<file path="config.mk">
export PLATFORM = ihp-sg13g2
export DESIGN_NAME = demux32
export DESIGN_NICKNAME = d
export VERILOG_FILES = /design/src/rtl/demux32.sv
export SDC_FILE = /design/constraint.sdc
export NUM_CORES = 1
export LEC_CHECK = 0
export ABC_AREA = 1
export BUFFER_PORTS_ARGS = -buffer_cell sg13g2_buf_4
export CELL_PAD_IN_SITES_DETAIL_PLACEMENT = 2
export CELL_PAD_IN_SITES_GLOBAL_PLACEMENT = 2
export CORE_UTILIZATION = 30
export CTS_CLUSTER_DIAMETER = 200
export DETAILED_ROUTE_END_ITERATION = 8
export GPL_TIMING_DRIVEN = 0
export PLACE_DENSITY_LB_ADDON = 0.1
export SETUP_SLACK_MARGIN = 0.5
export SLEW_MARGIN = 5
export SYNTH_ARGS = -nofsm -noshare
export SYNTH_HDL_FRONTEND = slang
export SYNTH_SLANG_ARGS = --single-unit
</file>
<file path="constraint.sdc">
create_clock -name clk -period 3.11 [get_ports clk]
set_input_delay 0.311 -clock clk [delete_from_list [all_inputs] [get_ports clk]]
set_output_delay 0.311 -clock clk [all_outputs]
set_load 0.02 [all_outputs]
</file>
<file path="src/rtl/demux32.sv">
// Registered 1-to-4 demultiplexer: each accepted word is steered by in_sel into
// one of four single-entry output slots, each with its own handshake and delivery counter.
module demux32 #(
  parameter int WIDTH = 32,
  parameter int CNT_W = 8
) (
  input  logic               clk,
  input  logic               reset,
  input  logic [WIDTH-1:0]   in_data,
  input  logic [1:0]         in_sel,
  input  logic               in_valid,
  output logic               in_ready,
  output logic [4*WIDTH-1:0] out_data,
  output logic [3:0]         out_valid,
  input  logic [3:0]         out_ready,
  output logic [4*CNT_W-1:0] out_count
);

  // Handshake: a transfer happens on a rising edge where valid and ready are both 1.
  // in_ready depends only on in_sel, slot state and out_ready (never on in_valid);
  // a full slot stays stable until its consumer raises out_ready.

  logic [WIDTH-1:0] slot_data [4];
  logic [3:0]       slot_valid;
  logic [CNT_W-1:0] count [4];
  logic [3:0]       drain;
  logic [3:0]       load;
  logic             acc;

  // The selected slot can take a word if it is empty or emptying this cycle.
  assign in_ready = !slot_valid[in_sel] | out_ready[in_sel];
  assign acc      = in_valid & in_ready;
  assign drain    = slot_valid & out_ready;

  always_comb begin
    load = 4'b0000;
    if (acc) load[in_sel] = 1'b1;
  end

  for (genvar i = 0; i < 4; i++) begin : g_chan
    always_ff @(posedge clk or posedge reset) begin
      if (reset) begin
        slot_valid[i] <= 1'b0;
        slot_data[i]  <= '0;
      end else if (load[i]) begin
        slot_valid[i] <= 1'b1;
        slot_data[i]  <= in_data;
      end else if (drain[i]) begin
        slot_valid[i] <= 1'b0;
      end
    end

    // Delivery counter saturates at all-ones instead of wrapping.
    always_ff @(posedge clk or posedge reset) begin
      if (reset) begin
        count[i] <= '0;
      end else if (drain[i] && (count[i] != {CNT_W{1'b1}})) begin
        count[i] <= count[i] + CNT_W'(1);
      end
    end

    assign out_data[i*WIDTH +: WIDTH]  = slot_data[i];
    assign out_valid[i]                = slot_valid[i];
    assign out_count[i*CNT_W +: CNT_W] = count[i];
  end

endmodule

</file>
Word-level counts from Yosys, hierarchy flattened
Index checks and enable logic that the tools add are counted.
{"block": "op_classes", "reduce_logical": 10, "mux": 15, "n_bitwise": 3, "eq_ne": 4, "addsub": 4, "magnitude_cmp": 2}
{"op": "adder 8 x 1 -> 8 bit (second input constant)", "n": 4}
{"op": "!= test 8 bit (second input constant)", "n": 4}
{"op": "two-way mux 1 bit", "n": 11}
{"op": "nonzero test 2 bit", "n": 4}
{"op": "logical AND 1 bit", "n": 5}
{"op": "AND 4 bit", "n": 1}
{"op": "binary-select mux 1 bit (select 2 bit)", "n": 2}
{"op": "two-way mux 4 bit", "n": 1}
{"op": "less-than comparator 2 x 3 -> 1 bit (second input constant)", "n": 1}
{"op": "demux 1 bit (select 2 bit)", "n": 1}
{"op": "greater-or-equal comparator 2 x 1 -> 1 bit (second input constant)", "n": 1}
{"op": "AND 1 bit", "n": 1}
{"op": "zero test 1 bit", "n": 1}
{"op": "OR 1 bit", "n": 1}
{"block": "totals", "reg_bits": 164, "wordCells": 50, "in_bits": 41, "output_inout_bits": 165}

Depth between registers and ports, before layout
Gate-level depths: netlist of the first run.
{"block": "logic_depth", "ltp_word": 7, "ltp_mapped": 14, "depth_no_buf": 9}

Worst setup path before layout of the first run
OpenSTA, ideal clock, no wires.
{"block": "synth_timing", "path_kind": "input to output", "start": "input port in_sel[0]", "end": "output port in_ready", "n_path_buf": 4, "arrival_time_ns": 0.924, "t_required_ns": 2.799, "stages": 10, "slack_ns": 1.875, "path_cell_list": "buf_8 > inv_4 > nor2_2 > buf_8 > nand2_1 > nand2_1 > nor2_1 > nand2_2 > buf_8 > buf_2"}
{"block": "synth_via", "elab_chain_cells": 4, "elab_cells_between_ends": 6, "classes_between": "mux (4); bitwise (1); reduce/logical (1)"}
{"element": "start, declared", "line": "10", "source": "input logic [1:0] in_sel,"}
{"element": "binary-select mux 1 bit (select 2 bit)", "line": "31", "source": "assign in_ready = !slot_valid[in_sel] | out_ready[in_sel];"}
{"element": "two-way mux 1 bit (implied by the code)", "line": "31"}
{"element": "zero test 1 bit", "line": "31"}
{"element": "OR 1 bit (*)", "line": "31"}
{"element": "end, declared", "line": "12", "source": "output logic in_ready,"}
Mark *: on every way between the ends. The rest lies on a longest branch, timed or not. The select of a mux whose other input is x is not followed.

Worst setup path after layout of the first run
{"block": "layout_timing", "start": "register slot_valid[3] (netlist: out_valid[3])", "end": "register slot_data (netlist bit out_data[33])"}
{"block": "layout_via", "elab_chain_cells": 6}
{"element": "start, declared", "line": "24", "source": "logic [3:0] slot_valid;"}
{"element": "start signal, assigned by index", "line": "43", "source": "slot_valid[i] <= 1'b0;"}
{"element": "start signal, assigned by index", "line": "46", "source": "slot_valid[i] <= 1'b1;"}
{"element": "start signal, assigned by index", "line": "49", "source": "slot_valid[i] <= 1'b0;"}
{"element": "binary-select mux 1 bit (select 2 bit)", "line": "31"}
{"element": "two-way mux 1 bit (implied by the code)", "line": "31"}
{"element": "zero test 1 bit", "line": "31"}
{"element": "OR 1 bit", "line": "31"}
{"element": "AND 1 bit", "line": "32", "source": "assign acc = in_valid & in_ready;"}
{"element": "two-way mux 4 bit", "line": "37", "source": "if (acc) load[in_sel] = 1'b1;"}
{"element": "end signal, assigned by index", "line": "47", "source": "slot_data[i] <= in_data;"}
{"element": "end, declared", "line": "23", "source": "logic [WIDTH-1:0] slot_data [4];"}
Every way passes these cells. The select of a mux whose other input is x is not followed.
A chain may end at the register's enable or synchronous reset.

==> impl_metrics.yaml, run 1 <==
outcome:
  run_status: "finished, violations left"
  failing_checks: "max-fanout violations"
setup_path:
  cp.arrival_ps: 1990
  critical_path.endpoint_type: "register"
  crit_required_ps: 3360
  worst-setup-path-type: "register to register"
  timing.critical_path.slowest_cell_delay_ps: 320
  crit_top_cell: "buf_8"
  crit_path_cell_trace: "inv_1 > nor2_1 > nor2_1 > nand2_1 > nand2_2 > buf_8 > buf_8 > buf_1 > buf_8 > buf_1 > nand4_1 > nand2_2"
  crit_start: "out_valid[3]"
  crit-reg2reg-launch: "out_valid[3]"
  worstSetupStartpointType: "register"
  setup_slack_on_the_worst_flop_to_flop_path_ps: 1370
  critPathSlowestCell: "buf_1"
  critPathCapture: "out_data[33]"
  crit_fanout: 8
  depth_of_the_worst_register_to_register_path: 12
  rr_endpoint: "out_data[33]"
cells_and_area:
  final.fill_count: 3152
  num-nets-final: 1184
  area.sequential_um2: 8030
  instances_no_fill: 1145
  n_antenna_cell: 0
  area_occupied_by_multi_input_gates_um2: 5570
  layout-drive-gt1-share_pct: 46.9
  areaGrowthSynthToFinish_pct: 33.6
global_route:
  grt_max_degree: 17
  track_usage_pct: 8.71
  global_route_wire_length_before_repair_um: 65400
  vias_in_the_first_global_route: 7918
  number_of_antenna_violations_at_the_first_check_in_global_routing: 0
  grt-ovfl-total: 0
placement:
  dp_wirelength_um: 35400
  port_buffers: 202
  gp_routability_congestion: 0.524
  placed_cells_incl_taps: 1092
clock_network:
  cts_tree: "built"
  htree_levels: 5
  cts_buffer_depth: 3
  number_of_clock_buffers_inserted_by_tritoncts: 49
  cts-resized-gates: 0
  cts.reportedPaths.clkPinSlew_ps: 30
  holdBufCountCts: 0
  insertion_delay_ps: 370
  clock_tree.root_cell: "buf_8"
  setup_bufs_post_cts: 0
  tritoncts_num_sinks: 164
floorplanning:
  rows: 58
  initial_core_util_pct: 30.8
  num_io_pins: 206
  fp.coreArea_um2: 49000
  horizontal_die_dimension_um: 259
  total_die_area_um2: 67300
  tapcell.inserted: 0
  floorplan.die.height_um: 259
routing:
  via_density: 5.98
  ant_nets: 0
  drt-initial-drc-count: 272
  wire_per_inst_um: 38.7
  drt_pass1_iterations: 4
  metal4WireLength_um: 333
  post_route_drc: 0
  dr_wl_metal3_um: 20400
  via_count: 6851
  routedLengthmetal2_um: 23500
  route.final.wire_length_um: 44300
timing:
  worst_slew_pin_slew_ps: 397
  timing.fmax_mhz: 574
  report.final.hold_viol_count: 0
  rsz0062_at_grt: "false"
  maxSlewViolCount: 0
  clock_skew_ps: 3.77
  final-setup-viol-count: 0
  fanout_violations: 1
  period_share_pct: 56.0
  worst_slew_margin_rel_pct: 84.1
  final_period_minus_worst_setup_slack_ps: 1740
  setup-tns-final_ps: 0
pwr:
  peakVddDrop_v: 0.0197
  leakagePower_nw: 1950
  cellPowerDensity_nw_per_um2: 367
  totalPowerFinal_mw: 7.41
run:
  count_of_maximum_capacitance_violations: 0
yosys:
  synth_register_bits: 164
  yosysTopAreaCell: "dfrbpq_1"
  avgSynthCellArea_um2: 18.7
  synth-warning-count: 1
  synth_nets: 847
  prevailing_post_synth_register_cell: "dfrbpq_1"
  seq_area_frac_synth_pct: 53.2
  mappedNetlistArea_um2: 15100
  synthDominantCellAreaShare_pct: 53.2
  synth.distinct_cells: 25
  main_area_contributors_after_synthesis: "dfrbpq_1, nand2_2, nand4_1, nand2_1, buf_16"
  syn-instance-count: 806
worst_hold_path:
  hold_class: "input port to register"
[sequential cells by signal, summed over array words and instances, names as in the netlist]
| signal | cells |
|---|---|
| out_count | 32 |
| out_valid | 4 |
| out_data | 128 |
[metal layers]
metal | global-route usage, % | up-vias | part of all wire (%)
Metal2 | 21.0 | 3286 | 53
Metal5 | 0 | - | 0
Metal3 | 14.4 | 41 | 46
Metal4 | 0 | 0 | 0.75
Metal1 | - | 3524 | -
[cells in the final DEF (no fill, tap or decap)]
| master | instances |
|---|---|
| dfrbpq_1 | 164 |
| buf_4 | 206 |
| xnor2_1 | 7 |
| nor3_1 | 7 |
| nor2_2 | 3 |
| inv_4 | 2 |
| or2_1 | 3 |
| and2_1 | 1 |
| buf_16 | 28 |
| buf_2 | 1 |
| buf_8 | 55 |
| nor2b_1 | 6 |
| a21oi_1 | 6 |
| nor3_2 | 3 |
| buf_1 | 111 |
| nand4_1 | 132 |
| xor2_1 | 7 |
| nor2_1 | 7 |
| nand2_2 | 236 |
| nand3_1 | 34 |
| o21ai_1 | 11 |
| nand2_1 | 83 |
| nand2b_1 | 1 |
| inv_1 | 28 |
| inv_2 | 3 |
[cell type report]
class	count	area share, %
sequential	164	39.8
multi-input combinational	547	27.6
timing repair buffer	286	17.6
clock buffer	49	7.46
buffer	66	6.57
inverter	29	0.863
clock inverter	4	0.108
[power breakdown]
| part | switching [mW] | internal [mW] |
|---|---|---|
| clock network | 0.749 | 1.53 |
| logic | 0.766 | 0.721 |
| registers | 0.237 | 3.41 |
| total | 1.75 | 5.66 |
[through the flow]
step | setup WS [ps] | util, % | instance area (um^2) | hold WS, ps
floorplan | 1170 | - | 15100 | 325
global placement | 213 | 36.8 | 18000 | 278
detailed placement | 1060 | 38.0 | 18600 | 282
CTS | 1320 | 41.1 | 20200 | 69.2
global route | 1150 | 41.1 | 20200 | 69.7
finish | 1370 | 41.1 | 20200 | 96.9
[Yosys cell counts (6+ instances only)]
master,instances
a21oi_1,6
buf_1,27
buf_16,12
buf_8,22
dfrbpq_1,164
inv_1,25
nand2_1,83
nand2_2,236
nand3_1,34
nand4_1,132
nor2_1,7
nor2b_1,6
nor3_1,7
o21ai_1,11
xnor2_1,7
xor2_1,7
[critical path: cells and delay by family (launching register included)]
family	cells	cell delay, ps
DFF	1	190
buffers and inverters	6	930
and+or+nand+nor	6	490
[worst min-delay path by stage]
stage	end	cells after the start	slack, ps	from
final	out_valid[0]	2	100	out_ready[0]
after global routing	out_valid[0]	2	70	out_ready[0]
after CTS	out_valid[0]	2	70	out_ready[0]
after detailed placement	out_data[101]	2	280	out_data[101]
after global placement	out_data[26]	2	280	out_data[26]
after floorplan	out_data[61]	2	320	out_data[61]
[kinds of logic (layout without fill, tap and decap cells)]
| group | count (synthesis) | count (layout) | synth area share (%) |
|---|---|---|---|
| AND/OR/NAND/NOR | 516 | 516 | 34.5 |
| flip-flops | 164 | 164 | 53.2 |
| buffers and inverters | 95 | 434 | 9.92 |
| XOR/XNOR | 14 | 14 | 1.35 |
| AO/OA/AOI/OAI | 17 | 17 | 1.02 |
No activity file was read; power rests on OpenSTA's default activity.
==> run 2: changes to the inputs <==
Clock period 3.11 ns to 1.5 ns, I/O delays scaled along.
==> run 2 against run 1 <==
The run still ends with max-fanout violations unresolved. Combinational power up 150%. Register-to-register slack worse by 1100 ps. Sequential power is 110% higher. Largest power group unchanged. Critical endpoint is now out_data[87]. Hold slack lost 32 ps. Via count up 7.9%. Largest cell class unchanged.
==> impl_metrics.yaml, run 2 (synthesis gave the netlist of run 1 again) <==
outcome:
  run_status: "finished, violations left"
  failing_checks: "max-fanout violations"
clock_network:
  tritoncts_num_sinks: 164
  number_of_clock_buffers_inserted_by_tritoncts: 49
  insertion_delay_ps: 370
  cts_buffer_depth: 3
  clock_tree.root_cell: "buf_8"
  htree_levels: 5
  cts_tree: "built"
  cts.reportedPaths.clkPinSlew_ps: 30
routing:
  routedLengthmetal2_um: 25600
  metal4WireLength_um: 540
  via_count: 7395
  route.final.wire_length_um: 47000
  via_density: 5.80
  drt_pass1_iterations: 4
  ant_nets: 0
  dr_wl_metal3_um: 20900
  post_route_drc: 0
  wire_per_inst_um: 36.8
  drt-initial-drc-count: 407
cells_and_area:
  final_cell_mix: "nand2_2, buf_4, dfrbpq_1"
  areaGrowthSynthToFinish_pct: 53.1
  instances_no_fill: 1276
  layout-drive-gt1-share_pct: 52.3
  num-nets-final: 1314
  layout_commonest_cell: "nand2_2"
  largest_reg_flops: 128
  n_antenna_cell: 0
floorplanning:
  num_io_pins: 206
  horizontal_die_dimension_um: 259
  initial_core_util_pct: 30.8
  floorplan.die.height_um: 259
  tapcell.inserted: 0
  fp.coreArea_um2: 49000
  rows: 58
  total_die_area_um2: 67300
timing:
  worst_slew_pin_slew_ps: 271
  timing.fmax_mhz: 800
  worst_slew_margin_rel_pct: 89.2
  fanout_violations: 1
  final-setup-viol-count: 0
  final.setup.worst_slack_ps: 250
  maxSlewViolCount: 0
  rsz0062_at_grt: "true"
  report.final.hold_viol_count: 0
  clock_skew_ps: 6.51
  final_period_minus_worst_setup_slack_ps: 1250
  period_share_pct: 83.3
pwr:
  peakVddDrop_v: 0.0174
  cellPowerDensity_nw_per_um2: 691
  leakagePower_nw: 1830
setup_path:
  crit_path_cell_trace: "inv_2 > nor3_2 > nor2_2 > nand2_2 > nand2_2 > buf_8 > buf_1 > buf_8 > buf_8 > buf_16 > buf_16 > buf_16 > nand4_1 > nand2_2"
  worst-setup-path-type: "register to register"
  critical_path.endpoint_type: "register"
  cp.arrival_ps: 1510
  worstSetupStartpointType: "register"
  crit_fanout: 8
  critPathSlowestCell: "dfrbpq_2"
  crit_required_ps: 1760
  timing.critical_path.slowest_cell_delay_ps: 190
global_route:
  track_usage_pct: 9.09
  grt_max_degree: 17
  vias_in_the_first_global_route: 8186
  number_of_antenna_violations_at_the_first_check_in_global_routing: 0
  grt-ovfl-total: 0
  global_route_wire_length_before_repair_um: 68700
placement:
  placed_cells_incl_taps: 1092
  pre_cts_ws_ps: -426
  dp_wirelength_um: 35300
  port_buffers: 202
  gp_routability_congestion: 0.526
run:
  count_of_maximum_capacitance_violations: 0
worst_hold_path:
  hold_class: "input port to register"
run 2: cell types whose count changed in the layout (fill, tap and decap cells not counted), moves of 23 or more:
cell,delta
dlygate4sd3_1,+36
nand2_2,+33
buf_1,+32
buf_8,+23
buf_16,+27
nand2_1,-33
run 2: path summary, 6_finish.rpt:
path                               from             to  slack, ps  cells past startpoint
setup / recovery           out_valid[0]   out_data[87]        250                     14
hold / removal             out_ready[1]  out_count[14]         70                      4
setup reg to reg           out_valid[0]   out_data[87]        250                     14
hold reg to reg             out_data[1]    out_data[1]        290                      2
max in group asynchronous         reset  out_count[25]        640                      6
min in group asynchronous         reset   out_data[63]        180                      3
run 2: area by class of cell:
class	instances	area [um^2]
sequential	164	8070
fill	3006	25900
buffer	66	1440
multi-input combinational	547	5750
clock buffer	50	1510
timing repair buffer	416	6130
inverter	29	209
clock inverter	4	21.8
run 2: stage by stage:
stage / hold slack, ps / util [%] / setup TNS, ps / cell area [um^2] / total power [mW]
2_1_floorplan: 224 / - / 0 / 15200 / 9.08
6_report: 65.1 / 47.2 / 0 / 23100 / 16.0
3_3_place_gp: 278 / 37.0 / 0 / 18100 / 10.7
4_1_cts: 29.1 / 45.9 / 0 / 22500 / 15.9
3_5_place_dp: 281 / 38.3 / -22030 / 18800 / 10.8
5_1_grt: 36.7 / 47.2 / 0 / 23100 / 16.6
run 2: worst max-delay path, delay by kind of cell, from the launching register on:
kind / cells / cell delay, ps
buffers and inverters: 8 / 580
flip-flops: 1 / 190
AND/OR/NAND/NOR: 6 / 360
run 2: metal layers:
layer / GRT usage, % / part of all wire, %
Metal5: 0 / 0
Metal4: 0 / 1.1
Metal3: 14.6 / 44
Metal2: 22.5 / 54
run 2: what timing repair did:
item,4_1_cts,5_1_grt
pin swaps,50,23
hold endpoints to repair,132,0
setup buffers,56,38
setup endpoints to repair,172,174
hold buffers,36,0
gates resized for setup,145,52
run 2: power breakdown:
part | total [mW] | switching [mW] | internal, mW
Combinational | 3.68 | 1.79 | 1.89
Clock | 4.76 | 1.58 | 3.18
Sequential | 7.55 | 0.451 | 7.10
